## src/rtl/axis_arb_pkg.sv

```systemverilog
// Shared types and the round-robin search helper for the AXI-Stream arbiter.
package axis_arb_pkg;

    typedef enum logic [0:0] {
        ARB_IDLE,
        ARB_GRANT
    } arb_state_t;

    // Widest request vector rr_next can scan; callers zero-pad narrower vectors.
    localparam int unsigned MaxSrc = 32;

    // First requesting index strictly after 'last', wrapping modulo 'num'.
    // Returns 'last' when nothing requests.
    function automatic int unsigned rr_next(input logic [MaxSrc-1:0] req,
                                            input int unsigned       num,
                                            input int unsigned       last);
        int unsigned idx;
        int unsigned pick;
        pick = last;
        // Walk from the farthest candidate down so the nearest one wins.
        for (int unsigned k = MaxSrc; k >= 1; k--) begin
            idx = last + k;
            if (idx >= num) begin
                idx = idx - num;
            end
            if ((k <= num) && (idx < MaxSrc) && req[idx[4:0]]) begin
                pick = idx;
            end
        end
        return pick;
    endfunction

endpackage

```

## src/rtl/axis_if.sv

```systemverilog
// AXI-Stream bundle (data, valid, ready) with master and slave views.
interface axis_if #(
    parameter int unsigned DATA_WIDTH = 32
) ();
    logic [DATA_WIDTH-1:0] tdata;
    logic                  tvalid;
    logic                  tready;

    modport m_axis (output tdata, output tvalid, input tready);
    modport s_axis (input tdata, input tvalid, output tready);
endinterface

```

## src/rtl/axis_rr_pick.sv

```systemverilog
// Combinational round-robin pick: next requester after the last grant.
module axis_rr_pick
    import axis_arb_pkg::*;
#(
    parameter int unsigned NUM_SRC = 4
) (
    input  logic [NUM_SRC-1:0]         req_i,
    input  logic [$clog2(NUM_SRC)-1:0] last_id_i,
    output logic [NUM_SRC-1:0]         next_grant_o,
    output logic [$clog2(NUM_SRC)-1:0] next_id_o,
    output logic                       found_o
);
    localparam int unsigned IdW = $clog2(NUM_SRC);

    logic [MaxSrc-1:0] req_ext;
    int unsigned       pick;

    // Search the padded request vector and build the one-hot grant.
    always_comb begin
        req_ext                = '0;
        req_ext[NUM_SRC-1:0]   = req_i;
        pick                   = rr_next(req_ext, NUM_SRC, int'(last_id_i));
        found_o                = |req_i;
        next_id_o              = pick[IdW-1:0];
        next_grant_o           = '0;
        if (found_o) begin
            next_grant_o[next_id_o] = 1'b1;
        end
    end
endmodule

```

## src/rtl/axis_rr_arbiter.sv

```systemverilog
// Round-robin arbiter merging NUM_SRC AXI-Stream sources into one registered
// output stage, granting each source up to BURST_LEN beats at a time.
module axis_rr_arbiter
    import axis_arb_pkg::*;
#(
    parameter int unsigned NUM_SRC        = 4,
    parameter int unsigned AXI_DATA_WIDTH = 32,
    parameter int unsigned BURST_LEN      = 8
) (
    input  logic                                aclk,
    input  logic                                aresetn,
    input  logic [NUM_SRC*AXI_DATA_WIDTH-1:0]   s_tdata,
    input  logic [NUM_SRC-1:0]                  s_tvalid,
    output logic [NUM_SRC-1:0]                  s_tready,
    axis_if.m_axis                              m_axis,
    output logic [NUM_SRC-1:0]                  grant,
    output logic [$clog2(NUM_SRC)-1:0]          grant_id,
    output logic                                busy
);
    localparam int unsigned IdW  = $clog2(NUM_SRC);
    localparam int unsigned CntW = $clog2(BURST_LEN + 1);
    localparam int unsigned W    = AXI_DATA_WIDTH;

    arb_state_t          state_q, state_d;
    logic [NUM_SRC-1:0]  grant_q, grant_d;
    logic [IdW-1:0]      gid_q, gid_d;
    logic [CntW-1:0]     beat_cnt_q, beat_cnt_d;
    logic [W-1:0]        tdata_q, tdata_d;
    logic                tvalid_q, tvalid_d;

    logic [NUM_SRC-1:0]  pick_grant;
    logic [IdW-1:0]      pick_id;
    logic                pick_found;

    logic                out_ready;
    logic                src_valid;
    logic                accept;
    logic                last_beat;
    logic [W-1:0]        src_data;

    axis_rr_pick #(
        .NUM_SRC (NUM_SRC)
    ) u_pick (
        .req_i        (s_tvalid),
        .last_id_i    (gid_q),
        .next_grant_o (pick_grant),
        .next_id_o    (pick_id),
        .found_o      (pick_found)
    );

    // Handshake terms for the currently granted source.
    always_comb begin
        out_ready = !tvalid_q || m_axis.tready;
        src_valid = s_tvalid[gid_q];
        src_data  = s_tdata[gid_q*W +: W];
        accept    = (state_q == ARB_GRANT) && src_valid && out_ready;
        last_beat = (beat_cnt_q == CntW'(BURST_LEN - 1));
    end

    // Next-state for the arbiter FSM, beat counter and output register.
    always_comb begin
        state_d    = state_q;
        grant_d    = grant_q;
        gid_d      = gid_q;
        beat_cnt_d = beat_cnt_q;
        tdata_d    = tdata_q;
        tvalid_d   = tvalid_q;
        s_tready   = '0;

        // Output stage drains on its own, independent of the grant.
        if (accept) begin
            tdata_d  = src_data;
            tvalid_d = 1'b1;
        end else if (m_axis.tready) begin
            tvalid_d = 1'b0;
        end

        unique case (state_q)
            ARB_IDLE: begin
                if (pick_found) begin
                    grant_d    = pick_grant;
                    gid_d      = pick_id;
                    beat_cnt_d = '0;
                    state_d    = ARB_GRANT;
                end
            end
            ARB_GRANT: begin
                s_tready = grant_q & {NUM_SRC{out_ready}};
                if (accept) begin
                    beat_cnt_d = beat_cnt_q + 1'b1;
                    if (last_beat) begin
                        grant_d = '0;
                        state_d = ARB_IDLE;
                    end
                end else if (out_ready && !src_valid) begin
                    // Source paused: give the others a turn.
                    grant_d = '0;
                    state_d = ARB_IDLE;
                end
            end
            default: begin
                state_d = ARB_IDLE;
            end
        endcase
    end

    // State registers; reset points grant_id at the top index so source 0 wins first.
    always_ff @(posedge aclk or negedge aresetn) begin
        if (!aresetn) begin
            state_q    <= ARB_IDLE;
            grant_q    <= '0;
            gid_q      <= IdW'(NUM_SRC - 1);
            beat_cnt_q <= '0;
            tdata_q    <= '0;
            tvalid_q   <= 1'b0;
        end else begin
            state_q    <= state_d;
            grant_q    <= grant_d;
            gid_q      <= gid_d;
            beat_cnt_q <= beat_cnt_d;
            tdata_q    <= tdata_d;
            tvalid_q   <= tvalid_d;
        end
    end

    assign grant         = grant_q;
    assign grant_id      = gid_q;
    assign busy          = (state_q == ARB_GRANT);
    assign m_axis.tdata  = tdata_q;
    assign m_axis.tvalid = tvalid_q;
endmodule
```

## src/flat_wrapper.sv

```systemverilog
// flat-port wrapper written by rule: the top's interface ports become plain ports
module axis_rr_arbiter_flat import axis_arb_pkg::*;
#(
    parameter int unsigned NUM_SRC        = 4,
    parameter int unsigned AXI_DATA_WIDTH = 32,
    parameter int unsigned BURST_LEN      = 8
)
  (aclk, aresetn, s_tdata, s_tvalid, s_tready, grant, grant_id, busy, m_axis_tdata, m_axis_tvalid, m_axis_tready);
  axis_if m_axis_i ();
  input  logic aclk;
  input  logic aresetn;
  input  logic [NUM_SRC*AXI_DATA_WIDTH-1:0] s_tdata;
  input  logic [NUM_SRC-1:0] s_tvalid;
  output logic [NUM_SRC-1:0] s_tready;
  output logic [NUM_SRC-1:0] grant;
  output logic [$clog2(NUM_SRC)-1:0] grant_id;
  output logic busy;
  output wire logic [$bits(m_axis_i.tdata)-1:0] m_axis_tdata;
  output wire logic [$bits(m_axis_i.tvalid)-1:0] m_axis_tvalid;
  input wire logic [$bits(m_axis_i.tready)-1:0] m_axis_tready;
  assign m_axis_tdata = m_axis_i.tdata;
  assign m_axis_tvalid = m_axis_i.tvalid;
  assign m_axis_i.tready = m_axis_tready;
  axis_rr_arbiter #(.NUM_SRC(NUM_SRC), .AXI_DATA_WIDTH(AXI_DATA_WIDTH), .BURST_LEN(BURST_LEN)) u_core (.aclk(aclk), .aresetn(aresetn), .s_tdata(s_tdata), .s_tvalid(s_tvalid), .s_tready(s_tready), .m_axis(m_axis_i), .grant(grant), .grant_id(grant_id), .busy(busy));
endmodule
```

## config.mk

```make
export PLATFORM = ihp-sg13g2
export DESIGN_NAME = axis_rr_arbiter_flat
export DESIGN_NICKNAME = d
export VERILOG_FILES = /design/src/rtl/axis_arb_pkg.sv /design/src/rtl/axis_if.sv /design/src/rtl/axis_rr_pick.sv /design/src/rtl/axis_rr_arbiter.sv /design/src/flat_wrapper.sv
export SDC_FILE = /design/constraint.sdc
export NUM_CORES = 1
export LEC_CHECK = 0
export BUFFER_PORTS_ARGS = -buffer_cell sg13g2_buf_4
export CAP_MARGIN = 40
export CORE_ASPECT_RATIO = 0.9
export CORE_MARGIN = 30
export CORE_UTILIZATION = 46
export CTS_CLUSTER_SIZE = 7
export DETAILED_ROUTE_END_ITERATION = 8
export PLACE_DENSITY = 0.83
export SYNTH_ARGS = -nofsm -noshare
export SYNTH_HDL_FRONTEND = slang
export SYNTH_SLANG_ARGS = --single-unit
```

## constraint.sdc

```tcl
create_clock -name aclk -period 1.2 [get_ports aclk]
set_input_delay 0.06 -clock aclk [delete_from_list [all_inputs] [get_ports aclk]]
set_output_delay 0.06 -clock aclk [all_outputs]
set_load 0.1 [all_outputs]
```

## Word level (Yosys, flattened, before mapping)

Index checks and enable logic that the tools add are counted.

- Bitwise logic cells: 2
- Muxes and demuxes: 36
- Order comparisons: 15
- Equality and inequality tests: 5
- Reduce and logical (&&, ||, !) cells: 16
- Shift-type cells: 1
- Add/sub/neg operators: 9

Operator list:

| operator | count |
|---|---|
| $lt A32 B6 Y1 const B | 4 |
| $mux W32 | 4 |
| $shiftx A128 B8 Y32 | 1 |
| $mux W4 | 7 |
| $lt A5 B6 Y1 const B | 4 |
| $bmux W1 S5 | 4 |
| $pmux W4 S2 | 2 |
| $mux W1 | 12 |
| $sub A3 B3 Y4 const B | 3 |
| $ge A3 B3 Y1 const B | 3 |
| $logic_and A1 B1 Y1 | 8 |
| $mux W2 | 4 |
| $add A2 B2 Y3 const B | 2 |
| $lt A2 B3 Y1 const B | 2 |
| $ne A3 B3 Y1 const B | 2 |
| $sub A4 B3 Y5 const B | 1 |
| $add A2 B3 Y4 const B | 1 |
| $add A4 B1 Y4 const B | 1 |
| $and A4 B4 Y4 | 1 |
| $eq A4 B3 Y1 const B | 1 |
| $ge A4 B3 Y1 const B | 1 |
| $reduce_and A2 Y1 | 2 |
| $reduce_or A4 Y1 | 1 |
| $add A2 B1 Y3 const B | 1 |
| 11 further kinds | 12 |

- Register bits: 44
- Input port bits: 135
- Output and inout bits: 44

## Longest topological paths before layout

- Depth in word-level cells: 16
- Depth in mapped cells: 7
- Gate-level depth less buffers: 4

## Hierarchy

Synthesis repeated with hierarchy kept, for this count alone.

- Cells, all modules: 203
- Area, all modules: 4995.0 um2

By module, submodules not included:

| module | cells each | area each (um2) | seq. area each (um2) | instances |
|---|---|---|---|---|
| axis_rr_arbiter | 169 | 4670.3 | 2155.5 | 1 |
| axis_rr_pick | 34 | 324.7 | 0.0 | 1 |

## Worst setup path before layout

Ideal clock, no wire load.

- Path kind: register to output
- Start point: register u_core.state_q (netlist: u_core.busy)
- End point: output port s_tready[0]
- Path slack: -163 ps
- Buffers on the path: 2
- Arrival time: 1303 ps
- Stages on the path, launching flop included: 5
- Path through: dfrbpq_1 > buf_1 > and2_1 > buf_1 > and2_1

- Longest elaborated chain between the ends: 1

RTL lines:

| what | RTL line | text |
|---|---|---|
| start: declaration | axis_rr_arbiter.sv:24 | `arb_state_t state_q, state_d;` |
| start signal: assignment | axis_rr_arbiter.sv:117 | `state_q <= state_d;` |
| $mux W4 | axis_rr_arbiter.sv:78 | `unique case (state_q)` |
| end: declaration | flat_wrapper.sv:14 | `output logic [NUM_SRC-1:0] s_tready;` |

Every way passes these cells.

## Worst setup path after layout

- Start point: register u_core.gid_q[0] (netlist: u_core.grant_id[0])
- End point: register u_core.tdata_q[27] (netlist: u_core.m_axis.tdata[27])

- Longest elaborated chain between the ends: 4
- Elaborated cells on any way between the ends: 5
- Those cells by class: shift (1); mux (2); reduce/logical (2)

RTL lines:

| what | RTL line | text |
|---|---|---|
| start: declaration | axis_rr_arbiter.sv:26 | `logic [IdW-1:0] gid_q, gid_d;` |
| start signal: assignment | axis_rr_arbiter.sv:112 | `gid_q <= IdW'(NUM_SRC - 1);` |
| start signal: assignment | axis_rr_arbiter.sv:119 | `gid_q <= gid_d;` |
| parallel branches: the longest is 4 deep, another holds $shiftx A128 B8 Y32 | -- |  |
| end signal: assignment | axis_rr_arbiter.sv:121 | `tdata_q <= tdata_d;` |
| end: declaration | axis_rr_arbiter.sv:28 | `logic [W-1:0] tdata_q, tdata_d;` |

Several ways; the timed one is not identified. The select of a mux whose other input is x is not followed.
A chain may end at the register's enable or synchronous reset.

==> parameters.txt <==
Parameter                              Value

GRT
  GRT Total Usage ... 7.72%
  Metal4 Use GR ... 0%
  GR Metal2 Demand/Resource ... 19.4%
  Via count of the first global-routing pass ... 2555
  Metal3 global-route usage ... 12.3%
  Pin count of the biggest net entering global routing ... 9
  Total congestion overflow after global routing ... 0
  Number of antenna violations at the first check in global routing ... 0
  Highest-utilization routing layer at the global route stage ... Metal2
  Wire length of the first global-routing pass ... 21500 um

Synth
  Cell count after synthesis ... 188
  Compound-gate portion of the synthesized area ... 5.21%
  Largest family of logic cells by synthesized area ... multiplexers
  Most used flip-flop cell after synthesis ... sg13g2_dfrbpq_1
  Avg Inst Size Synth ... 25.6 sq um
  Parity-gate share of the synthesized area counting xor and xnor cells ... 0%
  Top cell types by occurrence after synthesis ... sg13g2_dfrbpq_1, sg13g2_mux2_1, sg13g2_mux4_1, sg13g2_o21ai_1, sg13g2_nand3_1
  Total number of yosys warnings ... 1
  Cell variety after synth ... 22
  Proportion of synthesized area in mux cells ... 38.6%
  Flip-flop and latch count after synthesis ... 44
  Fraction of synthesized cell area taken by the top area cell type ... 44.8%
  Simple-gate area share of the yosys netlist ... 6.57%
  Most area-consuming cells after synthesis ... sg13g2_dfrbpq_1, sg13g2_mux4_1, sg13g2_mux2_1
  Cell type with the highest aggregate area in the netlist ... sg13g2_dfrbpq_1
  Portion of the post-synthesis area used by sequential elements ... 44.8%
  Cell with the most instances after synthesis ... sg13g2_dfrbpq_1
  Number of nets in the synthesized netlist ... 323
  Total standard cell area after synthesis ... 0.00481 sq mm

STA
  Total negative setup slack ... 0 ns
  Clock period minus final worst setup slack ... 1.11 ns
  Number of endpoints with negative hold slack in the final report ... 0
  FMAX ... 0.897 GHz
  Maximum clock skew at final layout ... 0.00327 ns
  Max-Slew Margin vs Limit ... 88.9%
  Final Max Slew Viols ... 0
  Final worst-path setup slack ... 0.0854 ns
  Number of max-fanout violations in the final report ... 0
  Setup repair after global routing missed its margin ... false
  Slew @ Worst Pin ... 0.277 ns
  Final setup violation count ... 0
  Ratio of final minimum period to clock period ... 92.9%

Clock network
  Clock tree buffer depth ... 2
  # clock sinks ... 44
  Post-CTS setup-driven buffer insertion count ... 0
  CTS HTree Levels ... 3
  Register clock-pin slew on the reported worst setup and hold paths ... 0.04 ns
  Skew-Pair Late Insertion Delay ... 0.22 ns
  TritonCTS clock tree ... done
  Clock tree root buffer cell ... sg13g2_buf_4
  Total CTS buffers ... 9

Pwr
  Power density of the placed cells ... 1350 mW/mm^2
  Overall power consumption ... 0.0103 W
  Maximum vdd drop ... 21.7 mV
  Leakage power ... 237 nW

Floorplanning
  Area of the die ... 0.0263 sq mm
  Initial Utilization ... 47.3%
  Die width ... 168 um
  Cell Rows ... 25
  Core Box Area ... 0.0102 sq mm
  I/O pin count ... 179
  TAP cells ... 0
  Height of the die ... 157 um

Detailed routing
  Antenna-violating nets left ... 0
  Iter 0 DRT Violations ... 136
  Routed wire length ... 15200 um
  Via count ... 2285
  Routed wire per std cell ... 38.5 um
  1st-pass router iterations ... 4
  Residual DRC count ... 0
  Ratio of routed vias to standard cells ... 5.78

Place
  GP Congestion ... 0.622
  IO buf count ... 178
  Half-perimeter wire length of the detailed placement result ... 13800 um
  Minimum setup slack after placement ... -0.113 ns
  Cells after DPL ... 382

Cells and area
  Count of placed standard cells in the final layout, fillers left out ... 395
  Share of the core filled with cells in the final layout ... 75.3%
  Net count reported at finish ... 528
  Layout overhead on the synthesized area ... 59.1%
  Share of cells above drive strength 1 ... 52.4%
  Final antenna diode count ... 0

Worst hold path
  Hold crit path type ... in -> async

Worst setup path
  CP Launch Type ... register
  Critical Path End Type ... register
  Required time at the endpoint of the critical path ... 1.30 ns
  Arrival time worst endpoint ... 1.22 ns
  Worst r2r path cells ... 6
  Kind of critical path ... reg -> reg
  Maximum fanout along the worst path ... 8
  Flop-to-flop setup slack ... 0.09 ns

Flow run
  Number of maximum-capacitance violations ... 0

Outcome
  Run status ... finished clean
==> layout make-up <==
type	instances	area [sq um]
Timing Repair Buffer	209	2880
Inverter	5	27.2
Clock buffer	9	131
Multi-Input combinational cell	124	2430
Fill cell	419	2510
Clock inverter	4	21.8
Sequential cell	44	2160
==> flip-flops by register name, indices dropped and copies added, names as in the netlist <==
signal and count:
u_core.beat_cnt_q 4, u_core.busy 1, u_core.grant_id 2, u_core.grant 4, u_core.m_axis.tdata 32, u_core.m_axis.tvalid 1
==> path summary, 6_finish.rpt <==
check	endpoint	start
worst max register to register	u_core.m_axis.tdata[27]	u_core.grant_id[0]
worst max-delay path	u_core.m_axis.tdata[27]	u_core.grant_id[0]
worst min register to register	u_core.m_axis.tdata[20]	u_core.m_axis.tdata[20]
max in group asynchronous	u_core.m_axis.tdata[20]	aresetn
worst min-delay path	u_core.m_axis.tdata[24]	aresetn
min in group aclk	u_core.m_axis.tvalid	m_axis_tready
==> cells in the final DEF (no fill, tap or decap) <==
| master | n |
|---|---|
| sg13g2_a21o_1 | 5 |
| sg13g2_a21oi_1 | 5 |
| sg13g2_a22oi_1 | 3 |
| sg13g2_and2_1 | 1 |
| sg13g2_and2_2 | 4 |
| sg13g2_and3_1 | 1 |
| sg13g2_buf_1 | 18 |
| sg13g2_buf_2 | 6 |
| sg13g2_buf_4 | 193 |
| sg13g2_buf_8 | 1 |
| sg13g2_dfrbpq_1 | 42 |
| sg13g2_dfrbpq_2 | 2 |
| sg13g2_inv_1 | 9 |
| sg13g2_mux2_1 | 33 |
| sg13g2_mux4_1 | 33 |
| sg13g2_nand2_1 | 4 |
| sg13g2_nand2b_1 | 3 |
| sg13g2_nand3_1 | 10 |
| sg13g2_nor2_1 | 2 |
| sg13g2_nor3_1 | 1 |
| sg13g2_nor4_2 | 1 |
| sg13g2_o21ai_1 | 12 |
| sg13g2_or2_1 | 3 |
| sg13g2_or3_1 | 3 |
==> through the flow <==
step           hold WS [ns]  area, sq um
2_1_floorplan         0.157         4820
3_3_place_gp          0.280         7460
4_1_cts              0.0479         7620
5_1_grt              0.0373         7650
6_report             0.0585         7650
3_5_place_dp          0.281         7460
==> cells by family after synthesis <==
group           count (synthesis)
compound gates                 25
flops                          44
buf+inv                        20
mux                            66
simple gates                   33
==> worst max-delay path, stage by stage (launching register included) <==
cell and delay [ns]:
sg13g2_dfrbpq_2 0.21, sg13g2_mux4_1 0.23, sg13g2_nand3_1 0.06, sg13g2_buf_2 0.11, sg13g2_buf_2 0.10, sg13g2_buf_4 0.12, sg13g2_mux2_1 0.16
==> power breakdown <==
part           total (W)  switching (W)  internal, W
clock           0.000592       0.000306     0.000285
combinational    0.00642        0.00366      0.00276
sequential       0.00330       0.000292      0.00301
==> per-layer routing <==
| layer | routed length (um) | share of wire (%) |
|---|---|---|
| Metal5 | 0 | 0 |
| Metal4 | 154 | 1.0 |
| Metal3 | 6910 | 45 |
| Metal2 | 8130 | 54 |
==> repair_timing <==
| action | in CTS | in global routing |
|---|---|---|
| endpoints found under the setup margin | 8 | 28 |
| endpoints found under the hold margin | 0 | 0 |
| gates resized for setup | 2 | 7 |
| hold buffers | 0 | 0 |
No activity file was read; power rests on OpenSTA's default activity.
